--- config.mk ---
export PLATFORM = asap7
export DESIGN_NAME = vga_stream_gen
export DESIGN_NICKNAME = d
export VERILOG_FILES = /design/src/rtl/vga_stream_gen.sv
export SDC_FILE = /design/constraint.sdc
export NUM_CORES = 1
export LEC_CHECK = 0
export BUFFER_PORTS_ARGS = -buffer_cell BUFx4_ASAP7_75t_R
export CAP_MARGIN = 20
export CELL_PAD_IN_SITES_DETAIL_PLACEMENT = 0
export CELL_PAD_IN_SITES_GLOBAL_PLACEMENT = 1
export CORE_MARGIN = 1
export CORE_UTILIZATION = 40
export CORNER = WC
export CTS_CLUSTER_SIZE = 8
export DETAILED_ROUTE_END_ITERATION = 7
export PLACE_DENSITY_LB_ADDON = 0.1
export SETUP_SLACK_MARGIN = 10.0
export SYNTH_ARGS = -nofsm -noshare
export SYNTH_HDL_FRONTEND = slang
export SYNTH_SLANG_ARGS = --single-unit
--- constraint.sdc ---
# times in ps, capacitances in fF
create_clock -name clk -period 520 [get_ports clk]
set_input_delay 0 -clock clk [delete_from_list [all_inputs] [get_ports clk]]
set_output_delay 0 -clock clk [all_outputs]
set_load 5 [all_outputs]
--- src/rtl/vga_stream_gen.sv ---
// vga_stream_gen: parametrised VGA timing generator that streams pixels from an
// external frame buffer. It adds configurable sync polarity, an optional 2x
// horizontal pixel repeat and an explicit blank output. Every output is
// registered and updates only on a pixel tick.
module vga_stream_gen #(
  parameter int PIXEL_BITS       = 4,
  parameter int DIV_BITS         = 4,
  parameter int H_VISIBLE        = 640,
  parameter int H_FRONT          = 16,
  parameter int H_SYNC           = 96,
  parameter int H_BACK           = 48,
  parameter int V_VISIBLE        = 480,
  parameter int V_FRONT          = 10,
  parameter int V_SYNC           = 2,
  parameter int V_BACK           = 33,
  parameter int SYNC_ACTIVE_HIGH = 0
) (
  input  logic                  clk,
  input  logic                  rst_n,
  input  logic [DIV_BITS-1:0]   pixel_div,
  input  logic                  hscale,
  input  logic [PIXEL_BITS-1:0] frame_pixel_in,
  output logic                  h_sync_out,
  output logic                  v_sync_out,
  output logic [PIXEL_BITS-1:0] gray_out,
  output logic                  blank_out,
  output logic                  frame_next_pixel_out,
  output logic                  frame_reset_out
);

  localparam int H_TOTAL = H_VISIBLE + H_FRONT + H_SYNC + H_BACK;
  localparam int V_TOTAL = V_VISIBLE + V_FRONT + V_SYNC + V_BACK;
  localparam int HW      = (H_TOTAL > 1) ? $clog2(H_TOTAL) : 1;
  localparam int VW      = (V_TOTAL > 1) ? $clog2(V_TOTAL) : 1;

  // Bounds widened to 32 bits so sync windows ending exactly at the total
  // (zero back porch) compare correctly against the narrow counters.
  localparam logic [31:0] H_VIS_L  = 32'(H_VISIBLE);
  localparam logic [31:0] V_VIS_L  = 32'(V_VISIBLE);
  localparam logic [31:0] HS_START = 32'(H_VISIBLE + H_FRONT);
  localparam logic [31:0] HS_END   = 32'(H_VISIBLE + H_FRONT + H_SYNC);
  localparam logic [31:0] VS_START = 32'(V_VISIBLE + V_FRONT);
  localparam logic [31:0] VS_END   = 32'(V_VISIBLE + V_FRONT + V_SYNC);
  localparam logic [31:0] H_LAST   = 32'(H_TOTAL - 1);
  localparam logic [31:0] V_LAST   = 32'(V_TOTAL - 1);

  localparam logic SYNC_ON = (SYNC_ACTIVE_HIGH != 0);

  // Divider and line/frame counters; divider and repeat settings are latched
  // so that mid-frame changes only land on a frame boundary.
  logic [DIV_BITS-1:0] div_cnt_q, div_cnt_d, div_lat_q;
  logic                hs_lat_q;
  logic [HW-1:0]       h_cnt_q, h_cnt_d;
  logic [VW-1:0]       v_cnt_q, v_cnt_d;

  logic        tick, vis, h_act, v_act, line_end, frame_end, fetch;
  logic [31:0] h_ext, v_ext;

  // Decode the current counter position and compute next-state counters.
  always_comb begin
    h_ext     = 32'(h_cnt_q);
    v_ext     = 32'(v_cnt_q);
    tick      = (div_cnt_q == div_lat_q);
    vis       = (h_ext < H_VIS_L) && (v_ext < V_VIS_L);
    h_act     = (h_ext >= HS_START) && (h_ext < HS_END);
    v_act     = (v_ext >= VS_START) && (v_ext < VS_END);
    line_end  = (h_ext == H_LAST);
    frame_end = line_end && (v_ext == V_LAST);
    // With repeat enabled a pixel is consumed only on odd columns, so each
    // fetched value is shown on two consecutive ticks.
    fetch     = vis && (!hs_lat_q || h_cnt_q[0]);
    div_cnt_d = tick ? '0 : div_cnt_q + DIV_BITS'(1);
    h_cnt_d   = line_end ? '0 : h_cnt_q + HW'(1);
    v_cnt_d   = v_cnt_q;
    if (line_end) begin
      v_cnt_d = frame_end ? '0 : v_cnt_q + VW'(1);
    end
  end

  // Counters, latched settings and registered outputs; outputs change only on ticks,
  // the two buffer strobes are single-clock pulses.
  always_ff @(posedge clk) begin
    if (!rst_n) begin
      div_cnt_q            <= '0;
      h_cnt_q              <= '0;
      v_cnt_q              <= '0;
      div_lat_q            <= pixel_div;
      hs_lat_q             <= hscale;
      h_sync_out           <= ~SYNC_ON;
      v_sync_out           <= ~SYNC_ON;
      gray_out             <= '0;
      blank_out            <= 1'b1;
      frame_next_pixel_out <= 1'b0;
      frame_reset_out      <= 1'b0;
    end else begin
      div_cnt_q            <= div_cnt_d;
      frame_next_pixel_out <= 1'b0;
      frame_reset_out      <= 1'b0;
      if (tick) begin
        h_cnt_q              <= h_cnt_d;
        v_cnt_q              <= v_cnt_d;
        h_sync_out           <= h_act ? SYNC_ON : ~SYNC_ON;
        v_sync_out           <= v_act ? SYNC_ON : ~SYNC_ON;
        gray_out             <= vis ? frame_pixel_in : '0;
        blank_out            <= ~vis;
        frame_next_pixel_out <= fetch;
        frame_reset_out      <= frame_end;
        if (frame_end) begin
          div_lat_q <= pixel_div;
          hs_lat_q  <= hscale;
        end
      end
    end
  end

endmodule

# Word-level counts from Yosys, hierarchy flattened
# Index checks and enable logic that the tools add are counted.
[word_totals] elab_cells=49 inputBits=11 out_inout_bits=9 regBits=38
[classes] n_addsub=3 n_reduce_logical=11 n_bitwise=2 muxes=11 n_lt_le_gt_ge=6 eq_ne=5
[op_table] cell="10-bit by 1-bit adder with 10-bit output (second input constant)" count=2
[op_table] cell="10-bit equality test (second input constant)" count=2
[op_table] cell="10-bit less-than comparator (second input constant)" count=2
[op_table] cell="10-bit by 9-bit less-than comparator with 1-bit output (second input constant)" count=2
[op_table] cell="10-bit 2-to-1 mux" count=2
[op_table] cell="4-bit 2-to-1 mux" count=4
[op_table] cell="10-bit >= comparator (second input constant)" count=1
[op_table] cell="10-bit by 9-bit >= comparator with 1-bit output (second input constant)" count=1
[op_table] cell="2-bit AND reduction" count=3
[op_table] cell="1-bit logical AND" count=5
[op_table] cell="1-bit 2-to-1 mux" count=5
[op_table] cell="4-bit by 1-bit adder with 4-bit output (second input constant)" count=1
[op_table] cell="4-bit equality test" count=1
[op_table] cell="2-bit by 1-bit != test with 1-bit output (second input constant)" count=2
[op_table] cell="1-bit inverter" count=2
[op_table] cell="2-bit OR reduction" count=1
[op_table] cell="1-bit zero test" count=1
[op_table] cell="1-bit logical OR" count=1

# Longest topological paths before layout
# Gate-level depths: netlist of the first run.
[depth] word_depth=5 mapped_depth=7 ltp_nobuf=5

# Worst setup path before layout of the first run
# No wires, ideal clock.
[synth_path] path_type="register to register" start="register h_cnt_q[0]" end="register v_cnt_q[8]" period_less_slack_ps=482.2 path_buffers=1 required_time_ps=493.2 arrival_ps=455.4 path_stages_with_launch=7 setup_time_ps=26.8 slack_ps=37.8 path_cell_list="DFFHQNx1 > OR4x2 > OR5x1 > OR5x1 > OAI21x1 > OA211x2 > BUFx6f"
[synth_via] elab_chain_len=3 elab_cells_between_ends=4 classes_between="eq/ne: 1; mux: 1; reduce/logical: 2"
[synth_rtl] element="start: declaration" line_no="53" text="logic [HW-1:0] h_cnt_q, h_cnt_d;"
[synth_rtl] element="start signal: assignment" line_no="100" text="h_cnt_q <= h_cnt_d;"
[synth_rtl] element="10-bit equality test (*)" line_no="67" text="line_end = (h_ext == H_LAST);"
[synth_rtl] element="1-bit logical AND" line_no="68" text="frame_end = line_end && (v_ext == V_LAST);"
[synth_rtl] element="10-bit 2-to-1 mux" line_no="76" text="v_cnt_d = frame_end ? '0 : v_cnt_q + VW'(1);"
[synth_rtl] element="end signal: assignment" line_no="101" text="v_cnt_q <= v_cnt_d;"
[synth_rtl] element="end: declaration" line_no="54" text="logic [VW-1:0] v_cnt_q, v_cnt_d;"
# Mark *: on every way between the ends. The rest lies on a longest branch, timed or not.
# A chain may end at the register's enable or synchronous reset.

# Final worst setup path of the first run
[layout_path] start="register div_cnt_q[1]" end="register h_cnt_q[8]"
[layout_via] elab_chain_len=1
[layout_rtl] element="start: declaration" line_no="51" text="logic [DIV_BITS-1:0] div_cnt_q, div_cnt_d, div_lat_q;"
[layout_rtl] element="start signal: assignment" line_no="96" text="div_cnt_q <= div_cnt_d;"
[layout_rtl] element="4-bit equality test" line_no="63" text="tick = (div_cnt_q == div_lat_q);"
# No other way between the ends.

==> flow_summary.yaml, run 1 <==
synth:
  avgSynthCellArea_um2: 0.130
  yosysTopAreaCell: "DFFHQNx1"
  yosysMostFrequentCell: "DFFHQNx1"
  syn_inst: 198
  ys_seq_elements: 38
  synth_top_area_share_pct: 43.1
  syn_nets: 209
  synth.top_cells.by_area: "DFFHQNx1 (43%), AND3x1 (5.8%), XOR2x2 (5.0%)"
  yosysWarnings: 1
  ys_seq_area_share_pct: 43.1
  ys_async_sr_fraction_pct: 0
  synthFlopType: "DFFHQNx1"
  synth.distinct_cells: 27
  netlist_area_um2: 25.7
  synth_top_cells_by_count: "DFFHQNx1 (38), INVx1 (27), AND3x1 (17), NAND2x1 (13), OR3x1 (12)"
worst_setup_path:
  arrival_ps: 547
  crit_top_cell: "OR4x1"
  cp-start-kind: "flip-flop"
  crit_slowest_cell: "DFFHQNx1"
  cp_data_required_time_ps: 578
  rr_startpoint: "div_cnt_q[1]$_SDFF_PP0_"
  crit_type: "flip-flop to flip-flop"
  crit_chain: "XOR2x2 -> OR4x1 -> BUFx3 -> OR4x1 -> NAND2x1 -> AND4x1"
  critPathMaxFanout: 21
  cp-end-kind: "flip-flop"
  critical-path-max-stage-delay_ps: 112
  crit_start: "div_cnt_q[1]$_SDFF_PP0_"
cts:
  post_cts_resized: 0
  clkSlewWorstSetupHoldPaths_ps: 58
  cts_setup_buffers: 0
  cts_tree: "built"
  clock_path_buffers: 2
  clock_latency_ps: 81
  cts_buffers: 5
  cts_root_buffer: "BUFx2"
  htree_num_levels: 2
  clock_sinks: 38
place:
  dpl.hpwl_um: 332
  place_ws_ps: 43.2
  place.gp.congestion: 0.559
  post-place-cells: 268
  port_buffers: 19
grt:
  grtUsagem3_pct: 12.0
  grt_first_pass_wirelength_um: 774
  busiest_layer: "M2"
  grt_max_degree: 28
  grt_pass1_vias: 1769
  m2_usage_pct: 13.0
  grt_overflow: 0
  use_m4_pct: 2.24
  grt_usage_pct: 5.98
detailed_routing:
  first_pass_iters: 4
  vias: 1852
  drc: 0
  drt-total-wl_um: 459
  wl_per_cell_um: 1.54
  drtIter0Drc: 32
  viasPerCell: 6.19
  drt.antenna.violating_nets: 0
finish:
  syn2layout_area_growth_pct: 21.6
  nets: 251
  multiInputGateArea_um2: 12.3
  layout-drive-gt1-share_pct: 36.1
  regArea_um2: 11.1
  finalNonFillerCells: 299
  num-fill-cells: 321
  diodes: 0
worst_hold_path:
  hold_class: "primary input to flip-flop"
  min-delay-start: "rst_n"
sta:
  setup_tns_ps: 0
  maxSlewHeadroom_pct: 61.7
  clock.fmax_mhz: 2040
  hold_viol: 0
  setup_violations: 0
  rsz0062_at_grt: "no"
  skew_ps: 9.67
  fin_ws_ps: 31.0
  drv_slew: 0
  finalCritPeriodShare_pct: 94.0
  worst_pin_slew_ps: 122
  timing.final.crit_period_ps: 489
pwr:
  leakage_uw: 0.391
  ir_worst_vdd_uv: 1440
  p_per_area_nw_per_um2: 4810
die:
  die_h_um: 10.0
  dieArea_um2: 100
  core-area_um2: 62.2
  fp.dieW_um: 10.0
  start_util_pct: 41.4
  rows: 29
  top_level_ports: 20
status:
  outcome: "complete, no violations"
run:
  maxCapViolations: 0
==> final cells by class <==
class | instances | share of cell area [%]
multi-input combinational | 119 | 39.4
timing repair buffer | 49 | 13.2
inverter | 27 | 3.78
sequential | 38 | 35.4
clock buffer | 7 | 2.47
clock inverter | 1 | 0.233
tap | 58 | 5.41
==> final timing paths <==
path / endpoint / slack [ps] / cells past startpoint
hold / removal: div_cnt_q[3]$_SDFF_PP0_ / 5 / 3
setup / recovery: h_cnt_q[8]$_SDFFE_PN0P_ / 31 / 6
hold reg to reg: blank_out$_SDFFE_PN1P_ / 79 / 1
setup reg to reg: h_cnt_q[8]$_SDFFE_PN0P_ / 31 / 6
==> worst max-delay path: cells and delay by family, from the launching register on <==
| kind | cells | cell delay, ps |
|---|---|---|
| and+or+nand+nor | 4 | 230 |
| xor gates and xnor gates | 1 | 50 |
| buffers and inverters | 1 | 67 |
| DFF | 1 | 112 |
==> power by group <==
| part | leakage [uW] | switching [uW] | internal (uW) | total, uW |
|---|---|---|---|---|
| Combinational | 0.276 | 14.4 | 14.9 | 29.5 |
| Clock | 0.0143 | 22.4 | 21.0 | 43.4 |
| Sequential | 0.102 | 2.80 | 74.6 | 77.5 |
| Total | 0.391 | 39.6 | 110 | 150 |
==> metrics by stage <==
step | utilization (%) | hold slack (ps) | instance area (um2) | power, uW
6_report | 50.3 | 5.48 | 31.3 | 150
5_1_grt | 50.3 | 0.391 | 31.3 | 155
4_1_cts | 50.3 | 2.23 | 31.3 | 152
3_5_place_dp | 46.2 | 49.6 | 28.7 | 107
3_3_place_gp | 46.2 | 49.3 | 28.7 | 107
2_1_floorplan | - | 28.1 | 25.7 | 102
==> flip-flops by register name, indices dropped and copies added (netlist names), 4 cells and up <==
name	cells
h_cnt_q	10
div_lat_q	4
v_cnt_q	10
div_cnt_q	4
gray_out	4
==> logic make-up (layout without fill, tap and decap cells) <==
kind of cell           after synthesis  in the layout  share of synthesized area (%)
AO/OA/AOI/OAI                       30             30                           12.9
XOR/XNOR                            10             10                           6.24
buffers and inverters               41             84                           8.96
flip-flops                          38             38                           43.1
AND/OR/NAND/NOR                     79             79                           28.8
==> timing repair <==
action / CTS / global route
setup endpoints to repair: 0 / 0
hold endpoints to repair: 27 / 0
hold buffers: 23 / 0
==> metal layers <==
metal	wire length [um]	up-vias	share of wire (%)
M1	-	759	-
M2	188	995	41
M3	224	87	49
M4	33	11	7.2
M5	13	0	2.8
M6	0	0	0
M7	0	-	0
==> placed cells by master, fill, tap and decap left out <==
cell      Yosys  final
DFFHQNx1     38     38
BUFx2        11     34
INVx1        27     27
BUFx4         0     19
AND3x1       17     17
NAND2x1      13     13
OR3x1        12     12
AO21x1        9      9
OAI21x1       9      9
XOR2x2        8      8
OR4x1         7      7
OR2x2         5      5
OR5x1         5      5
AND2x2        5      5
NOR2x1        4      4
AND5x1        4      4
AO32x1        4      4
AND4x1        3      3
OA21x2        3      3
OR4x2         2      2
OA211x2       2      2
XNOR2x2       2      2
AOI21x1       2      2
BUFx10        0      2
OR3x2         1      1
AND3x2        1      1
AO31x2        1      1
INVx3         0      1
BUFx3         2      1
No activity file was read; power rests on OpenSTA's default activity.
==> run 2: changes to the inputs <==
--- a/config.mk
+++ b/config.mk
@@ -12,6 +12,7 @@
 export CORE_MARGIN = 1
 export CORE_UTILIZATION = 40
 export CORNER = WC
+export CTS_BUF_LIST = BUFx8_ASAP7_75t_R
 export CTS_CLUSTER_SIZE = 8
 export DETAILED_ROUTE_END_ITERATION = 7
 export PLACE_DENSITY_LB_ADDON = 0.1
==> run 2 against run 1 <==
  * Worst setup slack better by 14 ps
  * Sequential share of layout area increased by 0.93 points
  * Total power rose by 3.7%
  * First-iteration DRC count increased by 13%
  * Sequential power grew 0.9%
  * Critical endpoint unchanged
  * Highest routed layer unchanged
==> flow_summary.yaml, run 2 (synthesis gave the netlist of run 1 again) <==
worst_setup_path:
  rr_endpoint: "h_cnt_q[8]$_SDFFE_PN0P_"
  critPathMaxFanout: 21
  crit_type: "flip-flop to flip-flop"
  cp_data_required_time_ps: 567
  cp-end-kind: "flip-flop"
  rr_worst_depth: 6
  rr_startpoint: "div_cnt_q[1]$_SDFF_PP0_"
  cp-start-kind: "flip-flop"
  regToRegSetupSlack_ps: 45
  arrival_ps: 523
die:
  fp.dieW_um: 10.0
  core-area_um2: 62.2
  start_util_pct: 41.4
  die_h_um: 10.0
  top_level_ports: 20
  dieArea_um2: 100
  rows: 29
cts:
  htree_num_levels: 2
  clkSlewWorstSetupHoldPaths_ps: 24
  cts_tree: "built"
  clock_sinks: 38
  cts_buffers: 5
  clock_latency_ps: 67
  cts_root_buffer: "BUFx8"
  cts_setup_buffers: 0
  clock_path_buffers: 2
finish:
  diodes: 0
  num-fill-cells: 319
  postLayoutCellArea_um2: 30.5
  final_cell_mix: "DFFHQNx1 (38), INVx1 (27), BUFx4 (19)"
  syn2layout_area_growth_pct: 18.5
  final_common_cell: "DFFHQNx1"
  nets: 237
  top_regs: "h_cnt_q (10), v_cnt_q (10)"
  layout-drive-gt1-share_pct: 32.2
sta:
  drv_slew: 0
  clock.fmax_mhz: 2100
  hold_viol: 0
  rsz0062_at_grt: "no"
  finalCritPeriodShare_pct: 91.4
  setup_tns_ps: 0
  timing.final.crit_period_ps: 475
  worst_pin_slew_ps: 121
  setup_violations: 0
  maxSlewHeadroom_pct: 62.1
  timing.hold.ws_ps: 1.50
  skew_ps: 3.42
pwr:
  ir_worst_vdd_uv: 1020
  p_per_area_nw_per_um2: 5120
  leakage_uw: 0.379
detailed_routing:
  first_pass_iters: 4
  viasPerCell: 6.24
  wl_per_cell_um: 1.56
  drt-total-wl_um: 445
  vias: 1777
  drt.antenna.violating_nets: 0
  drc: 0
  drtIter0Drc: 36
grt:
  grt_first_pass_wirelength_um: 746
  grt_pass1_vias: 1688
  grt_usage_pct: 5.76
  grt_max_degree: 28
  grt_overflow: 0
place:
  port_buffers: 19
  dpl_cell_area_um2: 28.7
  dpl.hpwl_um: 332
  place.gp.congestion: 0.559
worst_hold_path:
  whs_path_depth: 3
  hold_class: "primary input to flip-flop"
  min-delay-start: "frame_pixel_in[2]"
  min_to: "gray_out[2]$_SDFFE_PN0P_"
status:
  outcome: "complete, no violations"
run:
  maxCapViolations: 0
-- run 2: cell count changes in the layout (fill, tap and decap cells not counted), sizes merged --
cell  before  now
BUF       56   40
INV       28   30
-- run 2: where the power goes --
group,internal (uW),switching (uW),total (uW)
Clock,27.0,23.3,50.3
Combinational,13.5,13.8,27.6
Sequential,75.3,2.79,78.2
Total,116,39.9,156
-- run 2: per-layer routing --
metal  up-vias  GRT usage (%)  routed length (um)
M1         731              -                   -
M2         954           12.8                 184
M3          81           11.5                 217
M4          11           2.12                  33
M5           0           1.57                  10
M6           0              0                   0
M7           -              0                   0
-- run 2: metrics by stage --
| step | util [%] | std cells | worst slack, ps | total power [uW] |
|---|---|---|---|---|
| global placement | 46.2 | 268 | 47.8 | 107 |
| floorplan | - | 198 | 37.8 | 102 |
| detailed placement | 46.2 | 268 | 43.2 | 107 |
| CTS | 49.0 | 285 | 45.0 | 158 |
| finish | 49.0 | 285 | 44.5 | 156 |
| global route | 49.0 | 285 | 30.8 | 161 |
-- run 2: worst max path at each step --
stage                       startpoint                      end  cells past startpoint  slack, ps
5_1_grt        div_cnt_q[1]$_SDFF_PP0_  h_cnt_q[8]$_SDFFE_PN0P_                      6         31
3_3_place_gp   h_cnt_q[1]$_SDFFE_PN0P_  v_cnt_q[6]$_SDFFE_PN0P_                      5         48
3_5_place_dp   h_cnt_q[1]$_SDFFE_PN0P_  v_cnt_q[6]$_SDFFE_PN0P_                      5         43
2_1_floorplan  h_cnt_q[0]$_SDFFE_PN0P_  v_cnt_q[8]$_SDFFE_PN0P_                      6         38
6_report       div_cnt_q[1]$_SDFF_PP0_  h_cnt_q[8]$_SDFFE_PN0P_                      6         45
4_1_cts        h_cnt_q[1]$_SDFFE_PN0P_  v_cnt_q[6]$_SDFFE_PN0P_                      5         45
-- run 2: cell type report --
type,count,area [um2],area share (%)
clock buffers,5,0.875,2.87
multi-input cells,119,12.3,40.5
clock inverters,3,0.190,0.622
flip-flops and latches,38,11.1,36.4
inverters,27,1.18,3.88
repair buffers,35,3.12,10.2
well taps,58,1.69,5.55
-- run 2: repair_timing --
action	in CTS	in global routing
setup endpoints to repair	0	0
gates resized for setup	0	0
hold buffers	9	0
endpoints found under the hold margin	9	0
-- run 2: worst max-delay path, cell delays in order, from the launching register on --
cell	delay (ps)
DFFHQNx1	101
XOR2x2	50
OR4x1	90
BUFx3	67
OR4x1	72
NAND2x1	20
AND4x1	48
==> run 3: changes to the inputs <==
--- a/config.mk
+++ b/config.mk
@@ -5,7 +5,6 @@
 export SDC_FILE = /design/constraint.sdc
 export NUM_CORES = 1
 export LEC_CHECK = 0
-export BUFFER_PORTS_ARGS = -buffer_cell BUFx4_ASAP7_75t_R
 export CAP_MARGIN = 20
 export CELL_PAD_IN_SITES_DETAIL_PLACEMENT = 0
 export CELL_PAD_IN_SITES_GLOBAL_PLACEMENT = 1
@@ -15,6 +14,7 @@
 export CTS_BUF_LIST = BUFx8_ASAP7_75t_R
 export CTS_CLUSTER_SIZE = 8
 export DETAILED_ROUTE_END_ITERATION = 7
+export DONT_BUFFER_PORTS = 1
 export PLACE_DENSITY_LB_ADDON = 0.1
 export SETUP_SLACK_MARGIN = 10.0
 export SYNTH_ARGS = -nofsm -noshare
==> run 3 against run 2 <==
  * Worst setup slack improved by 2.8 ps
  * Highest routed layer unchanged
  * Clock power increased by 7.0%
  * Critical path depth shrank 1
  * Die area stayed put
  * Final area decreased by 2.9%
  * Count of clock-buffer cells in the layout increased by 1
  * Clock skew barely moved
  * Fmax up 0.60%
  * Sequential power about the same
  * First-iteration DRC count grew 11%
  * Sequential share of layout area increased by 1.1 points
==> flow_summary.yaml, run 3 (synthesis gave the netlist of run 1 again) <==
worst_setup_path:
  critical-path-max-stage-delay_ps: 99
  worst-path-buf-inv: 0
  critPathTopFamily: "simple AND/OR/NAND/NOR gates"
  cp_data_required_time_ps: 570
  crit_chain: "OR4x2 -> OR5x1 -> OR5x1 -> XOR2x2 -> AND2x2"
  cp-start-kind: "flip-flop"
  critPathMaxFanout: 5
  regToRegSetupSlack_ps: 47
  rr_startpoint: "h_cnt_q[1]$_SDFFE_PN0P_"
  arrival_ps: 522
  crit_slowest_cell: "OR5x1"
  crit_top_cell: "OR5x1"
  cp-end-kind: "flip-flop"
  rr_endpoint: "v_cnt_q[6]$_SDFFE_PN0P_"
  crit_type: "flip-flop to flip-flop"
  rr_worst_depth: 5
sta:
  setup_tns_ps: 0
  rsz0062_at_grt: "no"
  setup_violations: 0
  fin_ws_ps: 47.3
  timing.hold.ws_ps: 8.09
  finalCritPeriodShare_pct: 90.9
  skew_ps: 3.43
  worst_pin_slew_ps: 144
  clock.fmax_mhz: 2120
  timing.final.crit_period_ps: 473
  hold_viol: 0
  maxSlewHeadroom_pct: 54.9
  drv_slew: 0
finish:
  nets: 232
  syn2layout_area_growth_pct: 15.1
  postLayoutCellArea_um2: 29.6
  num-fill-cells: 320
  top_regs: "h_cnt_q (10), v_cnt_q (10)"
  final_cell_mix: "DFFHQNx1 (38), BUFx2 (30), INVx1 (27)"
  final_common_cell: "DFFHQNx1"
  finalNonFillerCells: 279
  diodes: 0
  layout-drive-gt1-share_pct: 30.3
worst_hold_path:
  hold_class: "primary input to flip-flop"
  whs_path_depth: 4
  min_to: "div_lat_q[1]$_DFFE_PP_"
  min-delay-start: "pixel_div[1]"
place:
  place.gp.congestion: 0.542
  post-place-cells: 249
  place_ws_ps: 44.2
  dpl.hpwl_um: 327
  dpl_cell_area_um2: 26.8
  port_buffers: 0
detailed_routing:
  dr_wl_m4_um: 38
  drc: 0
  vias: 1722
  wl_m2_um: 187
  wl_per_cell_um: 1.61
  drtIter0Drc: 40
  wl_m3_um: 212
  drt.antenna.violating_nets: 0
  viasPerCell: 6.17
  first_pass_iters: 2
  drt-total-wl_um: 450
cts:
  cts_tree: "built"
  post_cts_resized: 0
  clkSlewWorstSetupHoldPaths_ps: 22
  cts_root_buffer: "BUFx8"
  cts_buffers: 5
  clock_latency_ps: 67
  cts_setup_buffers: 0
  htree_num_levels: 2
  clock_sinks: 38
  clock_path_buffers: 2
die:
  die_h_um: 10.0
  rows: 29
  dieArea_um2: 100
  fp.dieW_um: 10.0
  start_util_pct: 41.4
  core-area_um2: 62.2
  top_level_ports: 20
grt:
  grt_first_pass_wirelength_um: 748
  grt_max_degree: 28
  grt_overflow: 0
  grt_usage_pct: 5.89
  grt_pass1_vias: 1658
pwr:
  ir_worst_vdd_uv: 1200
  p_per_area_nw_per_um2: 5330
  leakage_uw: 0.355
run:
  maxCapViolations: 0
status:
  outcome: "complete, no violations"
run 3: how the worst max path moves through the flow:
stage	startpoint	end	slack (ps)	cells after the start
after floorplan	h_cnt_q[0]$_SDFFE_PN0P_	v_cnt_q[8]$_SDFFE_PN0P_	38	6
after global placement	h_cnt_q[1]$_SDFFE_PN0P_	v_cnt_q[6]$_SDFFE_PN0P_	51	5
after detailed placement	h_cnt_q[1]$_SDFFE_PN0P_	v_cnt_q[6]$_SDFFE_PN0P_	44	5
after CTS	h_cnt_q[1]$_SDFFE_PN0P_	v_cnt_q[6]$_SDFFE_PN0P_	47	5
after global routing	div_cnt_q[1]$_SDFF_PP0_	h_cnt_q[3]$_SDFFE_PN0P_	36	6
final	h_cnt_q[1]$_SDFFE_PN0P_	v_cnt_q[6]$_SDFFE_PN0P_	47	5
run 3: worst register-to-register path, delay by kind of cell, from the launching register on:
kind / cells / stage delay [ps]
and+or+nand+nor: 4 / 299
DFF: 1 / 96
xor gates and xnor gates: 1 / 61
run 3: per-layer routing:
| metal | global-route usage (%) | part of all wire (%) |
|---|---|---|
| M6 | 0 | 0 |
| M2 | 13.0 | 42 |
| M3 | 11.6 | 47 |
| M4 | 2.08 | 8.4 |
| M5 | 2.04 | 2.7 |
| M7 | 0 | 0 |
run 3: metrics by stage:
step                total power, uW  utilization, %
finish                          158            47.6
global route                    162            47.6
CTS                             159            47.6
detailed placement              103            43.1
global placement                103            43.1
floorplan                       102               -
run 3: what timing repair did:
item	CTS	global route
endpoints found under the setup margin	0	0
endpoints found under the hold margin	37	0
hold buffers	23	0
run 3: layout make-up:
class                   instances  area, um2  area share, %
repair buffers                 30       2.19           7.39
clock inverters                 1     0.0729          0.246
well taps                      58       1.69           5.72
clock buffers                   6       1.05           3.55
flip-flops and latches         38       11.1           37.5
inverters                      27       1.18           3.99
multi-input cells             119       12.3           41.6
run 3: power breakdown:
| part | total (uW) | switching [uW] | internal [uW] | leakage [uW] |
|---|---|---|---|---|
| Clock | 53.8 | 22.6 | 31.2 | 0.0209 |
| Sequential | 78.2 | 2.82 | 75.3 | 0.102 |
| Combinational | 25.6 | 13.9 | 11.5 | 0.233 |
| Total | 158 | 39.3 | 118 | 0.355 |
